File: src/rtl/ble_packet_link_engine_if.sv
// Handshake/bus bundle between the BLE packet link engine and its command/UART neighbours.
interface ble_packet_link_engine_if #(
    parameter int unsigned PKT_BYTES = 18,
    parameter int unsigned RSP_BYTES = 33
);
    logic                   abort;
    logic                   cmd_valid;
    logic                   cmd_ready;
    logic [PKT_BYTES*8-1:0] cmd_data;
    logic [7:0]             cmd_len;
    logic [7:0]             tx_data;
    logic                   tx_valid;
    logic                   tx_ready;
    logic [7:0]             rx_data;
    logic                   rx_valid;
    logic [RSP_BYTES*8-1:0] rsp_data;
    logic [7:0]             rsp_len;
    logic                   rsp_valid;
    logic                   rsp_error;
    logic                   rsp_timeout;
    logic [3:0]             retries_used;
    logic                   busy;

    // master: the link engine; slave: command decoder / UART side
    modport master (
        input  abort, cmd_valid, cmd_data, cmd_len, tx_ready, rx_data, rx_valid,
        output cmd_ready, tx_data, tx_valid, rsp_data, rsp_len, rsp_valid, rsp_error,
               rsp_timeout, retries_used, busy
    );
    modport slave (
        output abort, cmd_valid, cmd_data, cmd_len, tx_ready, rx_data, rx_valid,
        input  cmd_ready, tx_data, tx_valid, rsp_data, rsp_len, rsp_valid, rsp_error,
               rsp_timeout, retries_used, busy
    );
endinterface

File: src/rtl/ble_packet_link_engine.sv
// BLE packet link engine: sends one command packet MSB-byte-first, then captures the response.
// Define BLE_LINK_RETRY_EN to retransmit the packet on response timeout (up to MAX_RETRIES).
module ble_packet_link_engine #(
    parameter int unsigned PKT_BYTES   = 18,
    parameter int unsigned RSP_BYTES   = 33,
    parameter logic [15:0] TERM_WORD   = 16'hBEEF,
    parameter int unsigned TIMEOUT     = 4000000,
    parameter int unsigned MAX_RETRIES = 2
) (
    input logic                      clk,
    input logic                      reset,
    ble_packet_link_engine_if.master bus
);
    localparam int unsigned PKT_W       = PKT_BYTES * 8;
    localparam int unsigned RSP_W       = RSP_BYTES * 8;
    localparam logic [7:0]  PKT_LEN_MAX = 8'(PKT_BYTES);
    localparam logic [7:0]  RSP_LEN_MAX = 8'(RSP_BYTES);
    localparam logic [31:0] TIMEOUT_CYC = 32'(TIMEOUT);
    localparam logic [3:0]  RETRY_LIMIT = 4'(MAX_RETRIES);
`ifdef BLE_LINK_RETRY_EN
    localparam bit RETRY_EN = 1'b1;
`else
    localparam bit RETRY_EN = 1'b0;
`endif

    typedef enum logic [1:0] {IDLE, SEND, WAIT_RSP} state_t;

    state_t           state_q, state_d;
    logic [PKT_W-1:0] pkt_q, pkt_d;
    logic [7:0]       len_q, len_d;
    logic [7:0]       idx_q, idx_d;
    logic [31:0]      timer_q, timer_d, timer_inc;
    logic [7:0]       tx_data_d;
    logic             tx_valid_d;
    logic [RSP_W-1:0] rsp_data_d, rsp_shift;
    logic [7:0]       rsp_len_d, rsp_len_inc;
    logic [3:0]       retries_d;
    logic             rsp_valid_d, rsp_error_d, rsp_timeout_d;

    // Byte k of a packet, counted from the most significant end
    function automatic logic [7:0] pkt_byte(input logic [PKT_W-1:0] pkt, input logic [7:0] k);
        logic [PKT_W-1:0] shifted;
        shifted = pkt << {k, 3'b000};
        return shifted[PKT_W-1 -: 8];
    endfunction

    always_comb begin
        state_d       = state_q;
        pkt_d         = pkt_q;
        len_d         = len_q;
        idx_d         = idx_q;
        timer_d       = timer_q;
        tx_data_d     = bus.tx_data;
        tx_valid_d    = bus.tx_valid;
        rsp_data_d    = bus.rsp_data;
        rsp_len_d     = bus.rsp_len;
        retries_d     = bus.retries_used;
        rsp_valid_d   = 1'b0;
        rsp_error_d   = 1'b0;
        rsp_timeout_d = 1'b0;
        rsp_shift     = {bus.rsp_data[RSP_W-9:0], bus.rx_data};
        rsp_len_inc   = bus.rsp_len + 8'd1;
        timer_inc     = (timer_q == 32'hFFFF_FFFF) ? timer_q : timer_q + 32'd1;

        if (bus.abort) begin
            state_d    = IDLE;
            tx_valid_d = 1'b0;
        end else begin
            unique case (state_q)
                IDLE: begin
                    if (bus.cmd_valid && bus.cmd_ready) begin
                        pkt_d      = bus.cmd_data;
                        len_d      = (bus.cmd_len == 8'd0 || 32'(bus.cmd_len) > PKT_BYTES)
                                     ? PKT_LEN_MAX : bus.cmd_len;
                        idx_d      = 8'd0;
                        rsp_data_d = '0;
                        rsp_len_d  = 8'd0;
                        retries_d  = 4'd0;
                        tx_data_d  = pkt_byte(bus.cmd_data, 8'd0);
                        tx_valid_d = 1'b1;
                        state_d    = SEND;
                    end
                end
                SEND: begin
                    if (bus.tx_ready) begin
                        if (idx_q == len_q - 8'd1) begin
                            tx_valid_d = 1'b0;
                            timer_d    = 32'd0;
                            state_d    = WAIT_RSP;
                        end else begin
                            idx_d     = idx_q + 8'd1;
                            tx_data_d = pkt_byte(pkt_q, idx_q + 8'd1);
                        end
                    end
                end
                WAIT_RSP: begin
                    // A byte arriving in the timeout cycle wins over the timeout
                    if (bus.rx_valid) begin
                        rsp_data_d = rsp_shift;
                        rsp_len_d  = rsp_len_inc;
                        timer_d    = 32'd0;
                        if (rsp_len_inc >= 8'd2 && rsp_shift[15:0] == TERM_WORD) begin
                            rsp_valid_d = 1'b1;
                            state_d     = IDLE;
                        end else if (rsp_len_inc == RSP_LEN_MAX) begin
                            rsp_error_d = 1'b1;
                            state_d     = IDLE;
                        end
                    end else if (timer_inc >= TIMEOUT_CYC) begin
                        if (RETRY_EN && bus.retries_used < RETRY_LIMIT) begin
                            retries_d  = bus.retries_used + 4'd1;
                            rsp_data_d = '0;
                            rsp_len_d  = 8'd0;
                            idx_d      = 8'd0;
                            tx_data_d  = pkt_byte(pkt_q, 8'd0);
                            tx_valid_d = 1'b1;
                            state_d    = SEND;
                        end else begin
                            rsp_timeout_d = 1'b1;
                            state_d       = IDLE;
                        end
                    end else begin
                        timer_d = timer_inc;
                    end
                end
                default: state_d = IDLE;
            endcase
        end
    end

    always_ff @(posedge clk or posedge reset) begin
        if (reset) begin
            state_q          <= IDLE;
            pkt_q            <= '0;
            len_q            <= 8'd0;
            idx_q            <= 8'd0;
            timer_q          <= 32'd0;
            bus.cmd_ready    <= 1'b1;
            bus.tx_data      <= 8'd0;
            bus.tx_valid     <= 1'b0;
            bus.rsp_data     <= '0;
            bus.rsp_len      <= 8'd0;
            bus.rsp_valid    <= 1'b0;
            bus.rsp_error    <= 1'b0;
            bus.rsp_timeout  <= 1'b0;
            bus.retries_used <= 4'd0;
            bus.busy         <= 1'b0;
        end else begin
            state_q          <= state_d;
            pkt_q            <= pkt_d;
            len_q            <= len_d;
            idx_q            <= idx_d;
            timer_q          <= timer_d;
            bus.cmd_ready    <= (state_d == IDLE);
            bus.tx_data      <= tx_data_d;
            bus.tx_valid     <= tx_valid_d;
            bus.rsp_data     <= rsp_data_d;
            bus.rsp_len      <= rsp_len_d;
            bus.rsp_valid    <= rsp_valid_d;
            bus.rsp_error    <= rsp_error_d;
            bus.rsp_timeout  <= rsp_timeout_d;
            bus.retries_used <= retries_d;
            bus.busy         <= (state_d != IDLE);
        end
    end
endmodule
File: src/flat_wrapper.sv
// flat-port wrapper written by rule: the top's interface ports become plain ports
module ble_packet_link_engine_flat 
#(
    parameter int unsigned PKT_BYTES   = 18,
    parameter int unsigned RSP_BYTES   = 33,
    parameter logic [15:0] TERM_WORD   = 16'hBEEF,
    parameter int unsigned TIMEOUT     = 4000000,
    parameter int unsigned MAX_RETRIES = 2
)
  (clk, reset, bus_abort, bus_cmd_valid, bus_cmd_data, bus_cmd_len, bus_tx_ready, bus_rx_data, bus_rx_valid, bus_cmd_ready, bus_tx_data, bus_tx_valid, bus_rsp_data, bus_rsp_len, bus_rsp_valid, bus_rsp_error, bus_rsp_timeout, bus_retries_used, bus_busy);
  ble_packet_link_engine_if #(.PKT_BYTES(PKT_BYTES), .RSP_BYTES(RSP_BYTES)) bus_i ();
  input logic clk;
  input logic reset;
  input wire logic [$bits(bus_i.abort)-1:0] bus_abort;
  input wire logic [$bits(bus_i.cmd_valid)-1:0] bus_cmd_valid;
  input wire logic [$bits(bus_i.cmd_data)-1:0] bus_cmd_data;
  input wire logic [$bits(bus_i.cmd_len)-1:0] bus_cmd_len;
  input wire logic [$bits(bus_i.tx_ready)-1:0] bus_tx_ready;
  input wire logic [$bits(bus_i.rx_data)-1:0] bus_rx_data;
  input wire logic [$bits(bus_i.rx_valid)-1:0] bus_rx_valid;
  output wire logic [$bits(bus_i.cmd_ready)-1:0] bus_cmd_ready;
  output wire logic [$bits(bus_i.tx_data)-1:0] bus_tx_data;
  output wire logic [$bits(bus_i.tx_valid)-1:0] bus_tx_valid;
  output wire logic [$bits(bus_i.rsp_data)-1:0] bus_rsp_data;
  output wire logic [$bits(bus_i.rsp_len)-1:0] bus_rsp_len;
  output wire logic [$bits(bus_i.rsp_valid)-1:0] bus_rsp_valid;
  output wire logic [$bits(bus_i.rsp_error)-1:0] bus_rsp_error;
  output wire logic [$bits(bus_i.rsp_timeout)-1:0] bus_rsp_timeout;
  output wire logic [$bits(bus_i.retries_used)-1:0] bus_retries_used;
  output wire logic [$bits(bus_i.busy)-1:0] bus_busy;
  assign bus_i.abort = bus_abort;
  assign bus_i.cmd_valid = bus_cmd_valid;
  assign bus_i.cmd_data = bus_cmd_data;
  assign bus_i.cmd_len = bus_cmd_len;
  assign bus_i.tx_ready = bus_tx_ready;
  assign bus_i.rx_data = bus_rx_data;
  assign bus_i.rx_valid = bus_rx_valid;
  assign bus_cmd_ready = bus_i.cmd_ready;
  assign bus_tx_data = bus_i.tx_data;
  assign bus_tx_valid = bus_i.tx_valid;
  assign bus_rsp_data = bus_i.rsp_data;
  assign bus_rsp_len = bus_i.rsp_len;
  assign bus_rsp_valid = bus_i.rsp_valid;
  assign bus_rsp_error = bus_i.rsp_error;
  assign bus_rsp_timeout = bus_i.rsp_timeout;
  assign bus_retries_used = bus_i.retries_used;
  assign bus_busy = bus_i.busy;
  ble_packet_link_engine #(.PKT_BYTES(PKT_BYTES), .RSP_BYTES(RSP_BYTES), .TERM_WORD(TERM_WORD), .TIMEOUT(TIMEOUT), .MAX_RETRIES(MAX_RETRIES)) u_core (.clk(clk), .reset(reset), .bus(bus_i));
endmodule
File: config.mk
export PLATFORM = asap7
export DESIGN_NAME = ble_packet_link_engine_flat
export DESIGN_NICKNAME = d
export VERILOG_FILES = /design/src/rtl/ble_packet_link_engine_if.sv /design/src/rtl/ble_packet_link_engine.sv /design/src/flat_wrapper.sv
export SDC_FILE = /design/constraint.sdc
export NUM_CORES = 1
export LEC_CHECK = 0
export BUFFER_PORTS_ARGS = -buffer_cell BUFx4_ASAP7_75t_R
export CAP_MARGIN = 20
export CORE_ASPECT_RATIO = 0.6
export CORE_MARGIN = 1
export CORE_UTILIZATION = 62
export CORNER = TC
export CTS_CLUSTER_DIAMETER = 5
export CTS_CLUSTER_SIZE = 20
export DETAILED_ROUTE_END_ITERATION = 8
export PLACE_DENSITY = 0.85
export SLEW_MARGIN = 20
export SYNTH_ARGS = -nofsm -noshare
export SYNTH_HDL_FRONTEND = slang
export SYNTH_SLANG_ARGS = --single-unit
File: constraint.sdc
# times in ps, capacitances in fF
create_clock -name clk -period 6620 [get_ports clk]
set_clock_uncertainty 10 [all_clocks]
set_input_delay 1324 -clock clk [delete_from_list [all_inputs] [get_ports clk]]
set_output_delay 1324 -clock clk [all_outputs]
set_load 2 [all_outputs]
* Word-level counts from Yosys, hierarchy flattened
Cells that the tools add are included.
Cells by class: add/subtract/negate cells 4, magnitude comparators 3, equality and inequality tests 15, shift-type cells 1, muxes and demuxes 47, bitwise gates (word level) 1, reduce and logical (&&, ||, !) cells 16
Operators by type and width (number):
- $mux W264 | 2
- $pmux W264 S2 | 1
- $mux W32 | 5
- $shl A144 B11 Y144 | 1
- $mux W8 | 8
- $pmux W32 S2 | 1
- $pmux W8 S2 | 3
- $add A32 B1 Y32 const B | 1
- $eq A32 B32 Y1 const B | 1
- $ge A32 B22 Y1 const B | 1
- $mux W1 | 17
- $add A8 B1 Y8 const B | 2
- $eq A16 B16 Y1 const B | 1
- $mux W2 | 8
- $reduce_and A5 Y1 | 2
- $eq A8 B6 Y1 const B | 1
- $eq A8 B8 Y1 | 1
- $ge A8 B2 Y1 const B | 1
- $gt A8 B5 Y1 const B | 1
- $logic_not A8 Y1 | 1
- $reduce_and A4 Y1 | 2
- $reduce_bool A2 Y1 | 4
- $sub A8 B1 Y8 const B | 1
- $ne A2 B2 Y1 const B | 3
- 13 further kinds | 18
Storage, ports and cells: flip-flop bits (word level) 480, input bits 166, output and inout bits 290, logic and storage cells 101

* Longest topological paths before layout
Gate-level depths: netlist (run 1).
depth in word-level cells 8, gate-level depth with buffers 12, gate-level depth less buffers 9

* Worst setup path after synthesis (run 1)
Ideal clock, no wire load.
path kind input to register, start point input port bus_rx_data[7], end point register, netlist name u_core.bus.cmd_ready, data arrival time 1550.6 ps, slack 5033.2 ps, stages on the path 9, buffers on the path 0, cell sequence AND4x1 > AND5x1 > INVx1 > OR5x1 > AO21x1 > INVx1 > OAI21x1 > OA211x2 > NOR3x1
Between the ends: word-level cells in the longest chain between the ends 7
RTL lines:
- start: declaration | RTL line flat_wrapper.sv:19 | input wire logic [$bits(bus_i.rx_data)-1:0] bus_rx_data;
- $eq A16 B16 Y1 | RTL line ble_packet_link_engine.sv:102 | if (rsp_len_inc >= 8'd2 && rsp_shift[15:0] == TERM_WORD) begin
- $logic_and A1 B1 Y1 | RTL line ble_packet_link_engine.sv:102
- $mux W2 | RTL line ble_packet_link_engine.sv:102
- $mux W2 | RTL line ble_packet_link_engine.sv:98 | if (bus.rx_valid) begin
- $pmux W2 S3 | RTL line ble_packet_link_engine.sv:69 | unique case (state_q)
- $mux W2 | RTL line ble_packet_link_engine.sv:65 | if (bus.abort) begin
- $logic_not A2 Y1 | RTL line ble_packet_link_engine.sv:154 | bus.cmd_ready <= (state_d == IDLE);
Every way passes these cells. A chain may end at the register's enable or synchronous reset.

* Worst setup path after layout (run 1)
start point input port bus_cmd_valid, end point register u_core.pkt_q[63]
Between the ends: word-level cells in the longest chain between the ends 2
RTL lines:
- start: declaration | RTL line flat_wrapper.sv:15 | input wire logic [$bits(bus_i.cmd_valid)-1:0] bus_cmd_valid;
- $logic_and A1 B1 Y1 | RTL line ble_packet_link_engine.sv:71 | if (bus.cmd_valid && bus.cmd_ready) begin
- $reduce_and A3 Y1 (no line)
- end signal: assignment | RTL line ble_packet_link_engine.sv:150 | pkt_q <= pkt_d;
- end: declaration | RTL line ble_packet_link_engine.sv:29 | logic [PKT_W-1:0] pkt_q, pkt_d;
Every way passes these cells.

==> reports/metrics.yaml, run 1 <==
yosys:
  postSynthAreaPerCell_sq_um: 0.1453
  synth_cell_types: 44
  yosys.area.top_type: "DFFASRHQNx1"
  synth_top_area_share_pct: 53.24
  synth_seq_cells: 477
  synth_area_leaders: "DFFASRHQNx1 (53%), AO21x1 (8.4%), AND3x1 (7.3%), OA21x2 (6.3%), NAND2x1 (4.5%)"
  synth_area_sq_um: 339.7
  synth-seq-area-share_pct: 53.24
  synth_cells: 2338
  yosys_warnings: 1
route:
  m2_length_um: 2390
  drt_pass1_iterations: 4
  drcViolationCount: 0
  routedWlPerCell_um: 2.402
  wl_m4_um: 1329
  drt_iter0_markers: 1136
  wl_m3_um: 3957
  via_per_inst: 7.630
  vias: 25630
  wl_um: 8068
  ant_nets: 0
cells_and_area:
  num-fill-cells: 2529
  antenna_cells: 0
  area_growth_pct: 23.86
  multi_input_area_sq_um: 131.1
  drive_gt1_share_pct: 28.19
  fin_area_sq_um: 420.7
  seq_area_sq_um: 180.8
  num-nets-final: 3332
pwr:
  power_uw: 216.9
  power_density_mw_per_mm2: 515.5
  vdd_drop_max_v: 0.0003536
  p_leak_nw: 350.9
floorplanning:
  die_w_um: 32.22
  ios: 456
  initial_core_util_pct: 63.14
  rows: 66
  die_h_um: 20.13
  core-area_sq_um: 537.9
  dieArea_sq_um: 648.5
timing:
  setup_viol: 0
  slew_headroom_pct: 21.32
  tightest_slew_ps: 251.8
  hold_viol: 0
  min_period_over_period_pct: 25.29
  setup_tns_ps: 0
  drv_slew: 0
  rsz0062_at_grt: "false"
  fin_crit_ps: 1675
  max_freq_mhz: 597.2
placement:
  place_area_sq_um: 400.7
  io_buffers: 451
  gp_congestion: 0.6168
  hpwlAfterDp_um: 5688
clocking:
  cts_setup_buffers: 0
  cts_sinks: 477
  hold_buffers: 0
  cts_buffers: 40
  cts_root_buffer: "BUFx8"
  clock_latency_ps: 96
  cts_max_level: 2
  cts_resized: 0
  clkSlewWorstSetupHoldPaths_ps: 13
  cts_tree: "done"
  clockBufferDepth: 3
worst_setup_path:
  crit_arrival_ps: 1732
  critPathKind: "primary input to register"
  cp-start-kind: "primary input"
  path_max_fanout: 96
  cp.required_ps: 6678
  critPathCaptureType: "register"
outcome:
  status: "complete, no violations"
global_routing:
  grt_pass1_vias: 22630
  track_usage_pct: 14.48
  grt_max_degree: 188
  grt_pass1_wl_um: 12270
  overflow: 0
job:
  max-cap-violations: 0
worst_hold_path:
  holdCritPathClass: "register to register"
==> cells in the mapped netlist (all sizes together) <==
cell type / number
AND2: 14
OA211: 32
OAI22: 10
XOR2: 2
AOI21: 10
AND4: 8
OA21: 211
AND5: 3
DFFASRHQN: 477
XNOR2: 16
NOR2: 35
AOI22: 8
AND3: 283
AOI221: 2
OR4: 17
OAI21: 43
AO221: 7
OR5: 8
TIELO: 1
OA31: 1
NAND2: 176
OA22: 17
NAND3: 1
OR3: 38
AO32: 12
INV: 339
NOR3: 7
OR2: 46
AO22: 10
AO21: 328
OA222: 1
AOI211: 3
TIEHI: 1
BUF: 170
AO31: 1
==> worst paths after layout <==
kind                       slack, ps               from                  endpoint  cells past startpoint
setup / recovery                4945      bus_cmd_valid          u_core.pkt_q[63]                     10
hold / removal                    53    u_core.len_q[4]           u_core.len_q[4]                      1
setup reg to reg                6009  u_core.timer_q[0]        u_core.timer_q[18]                      9
hold reg to reg                   53    u_core.len_q[4]           u_core.len_q[4]                      1
max in group asynchronous       5033              reset  u_core.bus.rsp_data[143]                      5
min in group asynchronous       1248              reset        u_core.timer_q[16]                      2
==> routing by layer <==
layer / share of wire (%) / global-route usage, % / up-vias
M4: 16 / 4.419 / 428
M7: 0 / 0 / -
M5: 4.7 / 3.695 / 4
M1: - / - / 8936
M3: 49 / 28.95 / 2497
M6: 0.11 / 0.1436 / 0
M2: 30 / 34.48 / 13760
==> critical path: stages <==
cell and delay (ps):
BUFx4 20, INVx1 8, OR3x1 31, OR3x1 36, BUFx6f 44, BUFx10 51, BUFx24 31, BUFx24 58
NAND2x1 31, OA21x2 26
==> sequential cells by signal, indices dropped and copies added (netlist names), 2 cells and up <==
signal	cells
u_core.bus.tx_data	8
u_core.state_q	2
u_core.idx_q	8
u_core.len_q	5
u_core.bus.rsp_len	8
u_core.timer_q	32
u_core.bus.rsp_data	264
u_core.pkt_q	144
==> final cells by class <==
class	count	share of cell area, %
tie	481	5.001
multi-input combinational	1350	31.17
tap	166	1.151
timing repair buffer	477	12.29
clock buffer	54	3.358
inverter	339	3.545
clock inverter	15	0.5060
sequential	477	42.98
==> power breakdown <==
| group | switching (mW) | internal [mW] | leakage [nW] |
|---|---|---|---|
| Clock | 0.0344 | 0.0457 | 23.8 |
| Combinational | 0.0270 | 0.0291 | 252 |
| Sequential | 0.00793 | 0.0724 | 74.9 |
==> through the flow <==
step | utilization [%] | setup slack, ps | cells | hold WS, ps
2_1_floorplan | - | 3479 | 2817 | 47.92
3_3_place_gp | 74.50 | 4789 | 3281 | 51.34
3_5_place_dp | 74.50 | 4775 | 3281 | 51.41
4_1_cts | 77.52 | 4872 | 3350 | 51.10
5_1_grt | 78.21 | 4951 | 3359 | 52.59
6_report | 78.21 | 4945 | 3359 | 52.54
==> layout by cell type, fill, tap and decap left out, types with 8 or more instances in the layout <==
cell,n
OA211x2,32
AO21x1,326
NOR2x1,27
OAI22x1,10
TIEHIx1,477
NAND2x1,175
OA22x2,17
AND4x1,8
AND2x2,13
DFFASRHQNx1,477
OR2x2,46
OR5x1,8
OA21x2,211
AO22x1,10
XNOR2x2,15
BUFx4,451
OAI21x1,43
OR4x1,17
OR3x1,38
BUFx16f,38
BUFx3,11
NOR2x2,8
AND3x1,283
INVx1,337
AO32x1,12
AOI22x1,8
AOI21x1,10
==> kinds of logic after synthesis <==
kind of cell / count (synthesis) / share of synthesized area [%]
other: 2 / 0.02576
AO/OA/AOI/OAI: 696 / 20.78
XOR/XNOR: 18 / 0.8542
buffers and inverters: 509 / 8.130
AND/OR/NAND/NOR: 636 / 16.98
flip-flops: 477 / 53.24
Power figures use the tool's default switching activity.
==> run 2: changes to the inputs <==
Settings changed: CORE_UTILIZATION 62 to 57, PLACE_DENSITY 0.85 to 0.79.
Clock period 6620 ps to 1616 ps, I/O delays scaled along.
==> reports/metrics.yaml, run 2 (same netlist as run 1, synthesis figures left out) <==
worst_setup_path:
  cp_slowest_cell: "BUFx3"
  cp.required_ps: 1679  # -4999 ps
  path_max_fanout: 92  # -4.2%
  cp-start-kind: "primary input"
  cp_cell_sequence: "BUFx4, INVx1, OR3x1, OR3x1, BUFx3, BUFx3, BUFx10, BUFx24, NAND2x1, OA21x2"
  critPathCaptureType: "register"
  critPathKind: "primary input to register"
  critPathMaxStageDelay_ps: 83  # +25 ps
  crit_arrival_ps: 869  # -863 ps
  path_buf_inv: 6  # unchanged
  crit_family: "buffers and inverters"
cells_and_area:
  drive_gt1_share_pct: 28.32  # +0.13 points
  multi_input_area_sq_um: 131.1  # unchanged
  num-fill-cells: 2873  # +14%
  num-nets-final: 3331  # -0.030%
  largest_reg_flops: 264  # unchanged
  layout_common_cells: "DFFASRHQNx1 (477), TIEHIx1 (477), BUFx4 (451)"
  largestRegisters: "u_core.bus.rsp_data (264), u_core.pkt_q (144), u_core.timer_q (32)"
  largest_register: "u_core.bus.rsp_data"
  antenna_cells: 0  # unchanged
  final_util_pct: 72.16  # -6.0 points
  area_growth_pct: 24.60
  seq_area_sq_um: 180.8  # unchanged
timing:
  fin_crit_ps: 806.5
  drv_slew: 0  # unchanged
  max_freq_mhz: 1240
  rsz0062_at_grt: "false"
  hold_viol: 0  # unchanged
  tightest_slew_ps: 318.5  # +66.77 ps
  min_period_over_period_pct: 49.91
  setup_tns_ps: 0  # unchanged
  setup_viol: 0  # unchanged
  slew_headroom_pct: 0.4559  # -21 points
placement:
  io_buffers: 451  # unchanged
  gp_congestion: 0.6005  # -2.6%
  hpwlAfterDp_um: 5768  # +1.4%
route:
  ant_nets: 0  # unchanged
  drt_iter0_markers: 782  # -31%
  wl_um: 8180  # +1.4%
  wl_m3_um: 3884  # -1.8%
  m2_length_um: 2594  # +8.5%
  via_per_inst: 7.661  # +0.40%
  vias: 25830  # +0.79%
  routedWlPerCell_um: 2.426  # +1.0%
  drcViolationCount: 0  # unchanged
  wl_m4_um: 1334  # +0.38%
  drt_pass1_iterations: 4  # unchanged
pwr:
  power_uw: 920.2  # +320%
  p_leak_nw: 351.6  # +0.22%
  power_density_mw_per_mm2: 2174  # +320%
  vdd_drop_max_v: 0.001397  # +300%
floorplanning:
  rows: 69  # +4.5%
  die_w_um: 33.51  # +4.0%
  die_h_um: 20.91  # +3.9%
  dieArea_sq_um: 700.7  # +8.0%
  initial_core_util_pct: 57.91  # -5.2 points
  core-area_sq_um: 586.5  # +9.0%
  ios: 456  # unchanged
clocking:
  cts_resized: 0  # unchanged
  clock_latency_ps: 100  # +4 ps
  clkSlewWorstSetupHoldPaths_ps: 13  # about the same
  hold_buffers: 0  # unchanged
  cts_max_level: 2  # unchanged
  cts_buffers: 42  # +5.0%
  cts_setup_buffers: 0  # unchanged
  clockBufferDepth: 3  # unchanged
  cts_tree: "done"
  cts_root_buffer: "BUFx8"
  cts_sinks: 477  # unchanged
worst_hold_path:
  holdCritPathClass: "register to register"
job:
  max-cap-violations: 0  # unchanged
outcome:
  status: "complete, no violations"
global_routing:
  track_usage_pct: 13.68  # -0.80 points
  overflow: 0  # unchanged
  grt_max_degree: 172  # -8.5%
  grt_pass1_vias: 22800  # +0.75%
  grt_pass1_wl_um: 12370  # +0.79%
-- run 2: changes by cell type in the layout (fill, tap and decap cells not counted), moves of 2 or more --
cell          delta
BUFx10           -3
INVx5            +2
CKINVDCx6p67     +3
BUFx16f          +4
INVx8            +4
INVx3            +2
BUFx24           -2
BUFx2            -5
BUFx6f           +2
BUFx3            -2
-- run 2: report_power, final --
| part | switching, mW | internal, mW | total [mW] |
|---|---|---|---|
| Sequential | 0.0337 | 0.296 | 0.330 |
| Clock | 0.158 | 0.202 | 0.360 |
| Combinational | 0.110 | 0.120 | 0.230 |
-- run 2: layer usage --
layer / track usage (%) / share of wire, % / up-vias
M5: 3.563 / 4.5 / 6
M3: 26.31 / 47 / 2370
M2: 33.28 / 32 / 14100
M1: - / - / 8942
M7: 0 / 0 / -
M6: 0 / 0.024 / 0
M4: 4.731 / 16 / 413
-- run 2: layout make-up --
cell class,count,share of cell area (%)
well taps,173,1.192
clock buffers,51,3.459
multi-input cells,1350,30.99
repair buffers,474,11.99
clock inverters,27,1.144
flip-flops and latches,477,42.73
tie cells,481,4.971
inverters,339,3.538
-- run 2: worst paths after layout --
check	startpoint	end	slack [ps]	cells after the start
worst max-delay path	bus_cmd_valid	u_core.pkt_q[70]	810	10
worst min-delay path	u_core.len_q[4]	u_core.len_q[4]	54	1
worst max register to register	u_core.state_q[1]	u_core.pkt_q[70]	874	9
worst min register to register	u_core.len_q[4]	u_core.len_q[4]	54	1
max in group asynchronous	reset	u_core.bus.rsp_data[169]	1076	5
min in group asynchronous	reset	u_core.timer_q[12]	235	2
-- run 2: stage by stage --
| step | hold WS, ps | std cells | area, sq um | worst slack [ps] |
|---|---|---|---|---|
| final | 53.74 | 3372 | 423.2 | 809.5 |
| after global routing | 54.82 | 3372 | 423.2 | 832.0 |
| after CTS | 52.85 | 3365 | 420.4 | 900.3 |
| after floorplan | 47.92 | 2817 | 360.6 | 375.9 |
| after global placement | 51.29 | 3287 | 400.9 | 799.0 |
| after detailed placement | 53.20 | 3287 | 400.9 | 802.0 |
==> run 3: changes to the inputs <==
Settings changed: ABC_AREA set to 1.
Clock period 1616 ps to 784 ps, I/O delays scaled along.
==> reports/metrics.yaml, run 3 <==
worst_hold_path:
  hold_depth: 1  # unchanged
  holdCritPathClass: "register to register"
worst_setup_path:
  crit_arrival_ps: 645  # -225 ps
  path_max_fanout: 22  # -76%
  reg2reg_depth: 10  # +1
  critPathCaptureType: "register"
  cp.required_ps: 843  # -836 ps
  critPathKind: "register to register"
  cp-start-kind: "register"
floorplanning:
  core-area_sq_um: 585.5  # -0.17%
  die_h_um: 20.89  # -0.10%
  ios: 456  # unchanged
  die_w_um: 33.48  # -0.10%
  rows: 69  # unchanged
  dieArea_sq_um: 699.3  # -0.20%
  initial_core_util_pct: 57.88  # about the same
timing:
  fin_ws_ps: 198.4  # -611.1 ps
  slew_headroom_pct: 21.06  # +21 points
  setup_viol: 0  # unchanged
  drv_slew: 0  # unchanged
  min_period_over_period_pct: 74.70
  max_freq_mhz: 1708
  fin_crit_ps: 585.6
  setup_tns_ps: 0  # unchanged
  holdWs_ps: 48.15  # -5.585 ps
  tightest_slew_ps: 252.6  # -65.94 ps
  hold_viol: 0  # unchanged
  rsz0062_at_grt: "false"
yosys:
  postSynthAreaPerCell_sq_um: 0.1498  # +3.1%
  synthAdderAreaFrac_pct: 0  # unchanged
  synthSimpleGateAreaFrac_pct: 13.09  # -3.9 points
  yosys.area.top_type: "DFFASRHQNx1"
  synthArstFlopShare_pct: 100.0  # unchanged
  synth_cells: 2262  # -3.3%
  synth_seq_cells: 477  # unchanged
  yosys_warnings: 1  # unchanged
  synth-compound-area-share_pct: 23.01  # +2.2 points
  ys_top_cells_by_count: "DFFASRHQNx1 (477), INVx1 (452), AO22x1 (298)"
  synth_ff_type: "DFFASRHQNx1"
  synth-seq-area-share_pct: 53.35  # +0.12 points
  synth_comb_area_leader: "compound AO/OA/AOI/OAI gates"
  synth_area_sq_um: 338.9  # -0.22%
  synthXorXnorAreaFrac_pct: 1.467  # +0.61 points
  synth_cell_types: 36  # -18%
  synth_area_leaders: "DFFASRHQNx1 (53%), AO22x1 (12%), INVx1 (5.8%), AO21x1 (4.8%), NOR2x1 (4.5%)"
  synth_top_area_share_pct: 53.35  # +0.12 points
  synth.most_common_cell: "DFFASRHQNx1"
route:
  drcViolationCount: 0  # unchanged
  routedWlPerCell_um: 2.526  # +4.1%
  vias: 25250  # -2.3%
  drt_iter0_markers: 801  # +2.4%
  drt_pass1_iterations: 4  # unchanged
  ant_nets: 0  # unchanged
  via_per_inst: 7.595  # -0.86%
  wl_um: 8398  # +2.7%
outcome:
  status: "complete, no violations"
cells_and_area:
  largestRegisters: "u_core.bus.rsp_data (264), u_core.pkt_q (144), u_core.timer_q (32)"
  drive_gt1_share_pct: 21.10  # -7.2 points
  largest_reg_flops: 264  # unchanged
  final_util_pct: 72.43  # +0.27 points
  layout_common_cells: "DFFASRHQNx1 (477), TIEHIx1 (477), BUFx4 (451)"
  antenna_cells: 0  # unchanged
  largest_register: "u_core.bus.rsp_data"
  num-nets-final: 3285  # -1.4%
  area_growth_pct: 25.12
placement:
  hpwlAfterDp_um: 6140  # +6.4%
  gp_congestion: 0.6412  # +6.8%
  post-place-ws_ps: 170.5  # -631.5 ps
  io_buffers: 451  # unchanged
job:
  max-cap-violations: 0  # unchanged
clocking:
  cts_resized: 0  # unchanged
  hold_buffers: 0  # unchanged
  cts_buffers: 42  # unchanged
  cts_max_level: 2  # unchanged
  cts_tree: "done"
  clock_latency_ps: 101  # about the same
  clkSlewWorstSetupHoldPaths_ps: 15  # +2 ps
  clockBufferDepth: 3  # unchanged
  cts_root_buffer: "BUFx8"
  cts_setup_buffers: 0  # unchanged
  cts_sinks: 477  # unchanged
pwr:
  p_leak_nw: 319.7  # -9.1%
  power_density_mw_per_mm2: 3902  # +79%
  vdd_drop_max_v: 0.002225  # +59%
global_routing:
  overflow: 0  # unchanged
  grt_pass1_wl_um: 12610  # +1.9%
  grt_max_degree: 190  # +10%
  track_usage_pct: 14.20  # +0.52 points
  grt_pass1_vias: 22490  # -1.4%
run 3: cell count changes after synthesis, moves of 22 or more:
cell,before,now
AND3x1,283,104
AO21x1,326,187
AO22x1,10,298
AOI21x1,10,39
BUFx2,163,137
INVx1,339,452
NAND2x1,175,134
NOR2x1,27,175
OA211x2,32,5
OA21x2,211,26
OR2x2,46,0
OR3x1,38,16
XOR2x2,2,28
run 3: per-layer routing:
| layer | wire length (um) | vias to the layer above | global-route usage (%) | part of all wire (%) |
|---|---|---|---|---|
| M7 | 0 | - | 0 | 0 |
| M6 | 5 | 0 | 0 | 0.060 |
| M5 | 459 | 4 | 4.542 | 5.5 |
| M4 | 1436 | 443 | 5.756 | 17 |
| M3 | 3767 | 2389 | 25.69 | 45 |
| M2 | 2729 | 13760 | 34.84 | 32 |
| M1 | - | 8654 | - | - |
run 3: logic make-up after synthesis:
kind of cell              Yosys count
AOI/OAI and AO/OA                 665
xor gates and xnor gates           31
buffers and inverters             598
DFF                               477
other                               2
and+or+nand+nor                   489
run 3: power by group:
| part | leakage [nW] | internal, mW | total, mW | switching (mW) |
|---|---|---|---|---|
| Clock | 26.3 | 0.404 | 0.726 | 0.322 |
| Combinational | 222 | 0.146 | 0.334 | 0.188 |
| Sequential | 71.7 | 0.552 | 0.594 | 0.0422 |
| Total | 320 | 1.10 | 1.65 | 0.553 |
run 3: cell type report:
class / count / area [sq um]
sequential: 477 / 180.8
clock buffer: 50 / 14.13
timing repair buffer: 479 / 51.34
clock inverter: 26 / 4.330
tie: 481 / 21.04
multi-input combinational: 1185 / 127.3
inverter: 453 / 20.05
fill: 2855 / 161.4
tap: 173 / 5.045
run 3: worst max-delay path: stages, from the launching register on:
cell and delay, ps:
DFFASRHQNx1 122, NOR2x1 112, NAND2x1 67, OR3x1 34, NOR2x1 20, NAND2x1 18, XNOR2x2 28, AND4x1 68
NAND2x1 22, AO21x1 29, AOI22x1 15
run 3: worst paths after layout:
path	from	endpoint	slack [ps]
max	u_core.idx_q[1]	u_core.bus.tx_data[1]	198
min	u_core.len_q[4]	u_core.len_q[4]	48
max reg2reg	u_core.idx_q[1]	u_core.bus.tx_data[1]	198
min reg2reg	u_core.len_q[4]	u_core.len_q[4]	48
max in group asynchronous	reset	u_core.bus.cmd_ready	454
min in group asynchronous	reset	u_core.bus.rsp_data[260]	61
run 3: metrics by stage:
stage / cells / power [mW] / instance area [sq um]
after CTS: 3317 / 1.649 / 421.3
after floorplan: 2741 / 0.8626 / 359.9
after global placement: 3239 / 0.9238 / 402.5
after global routing: 3324 / 1.699 / 424.1
after detailed placement: 3241 / 0.9283 / 402.8
final: 3324 / 1.655 / 424.1
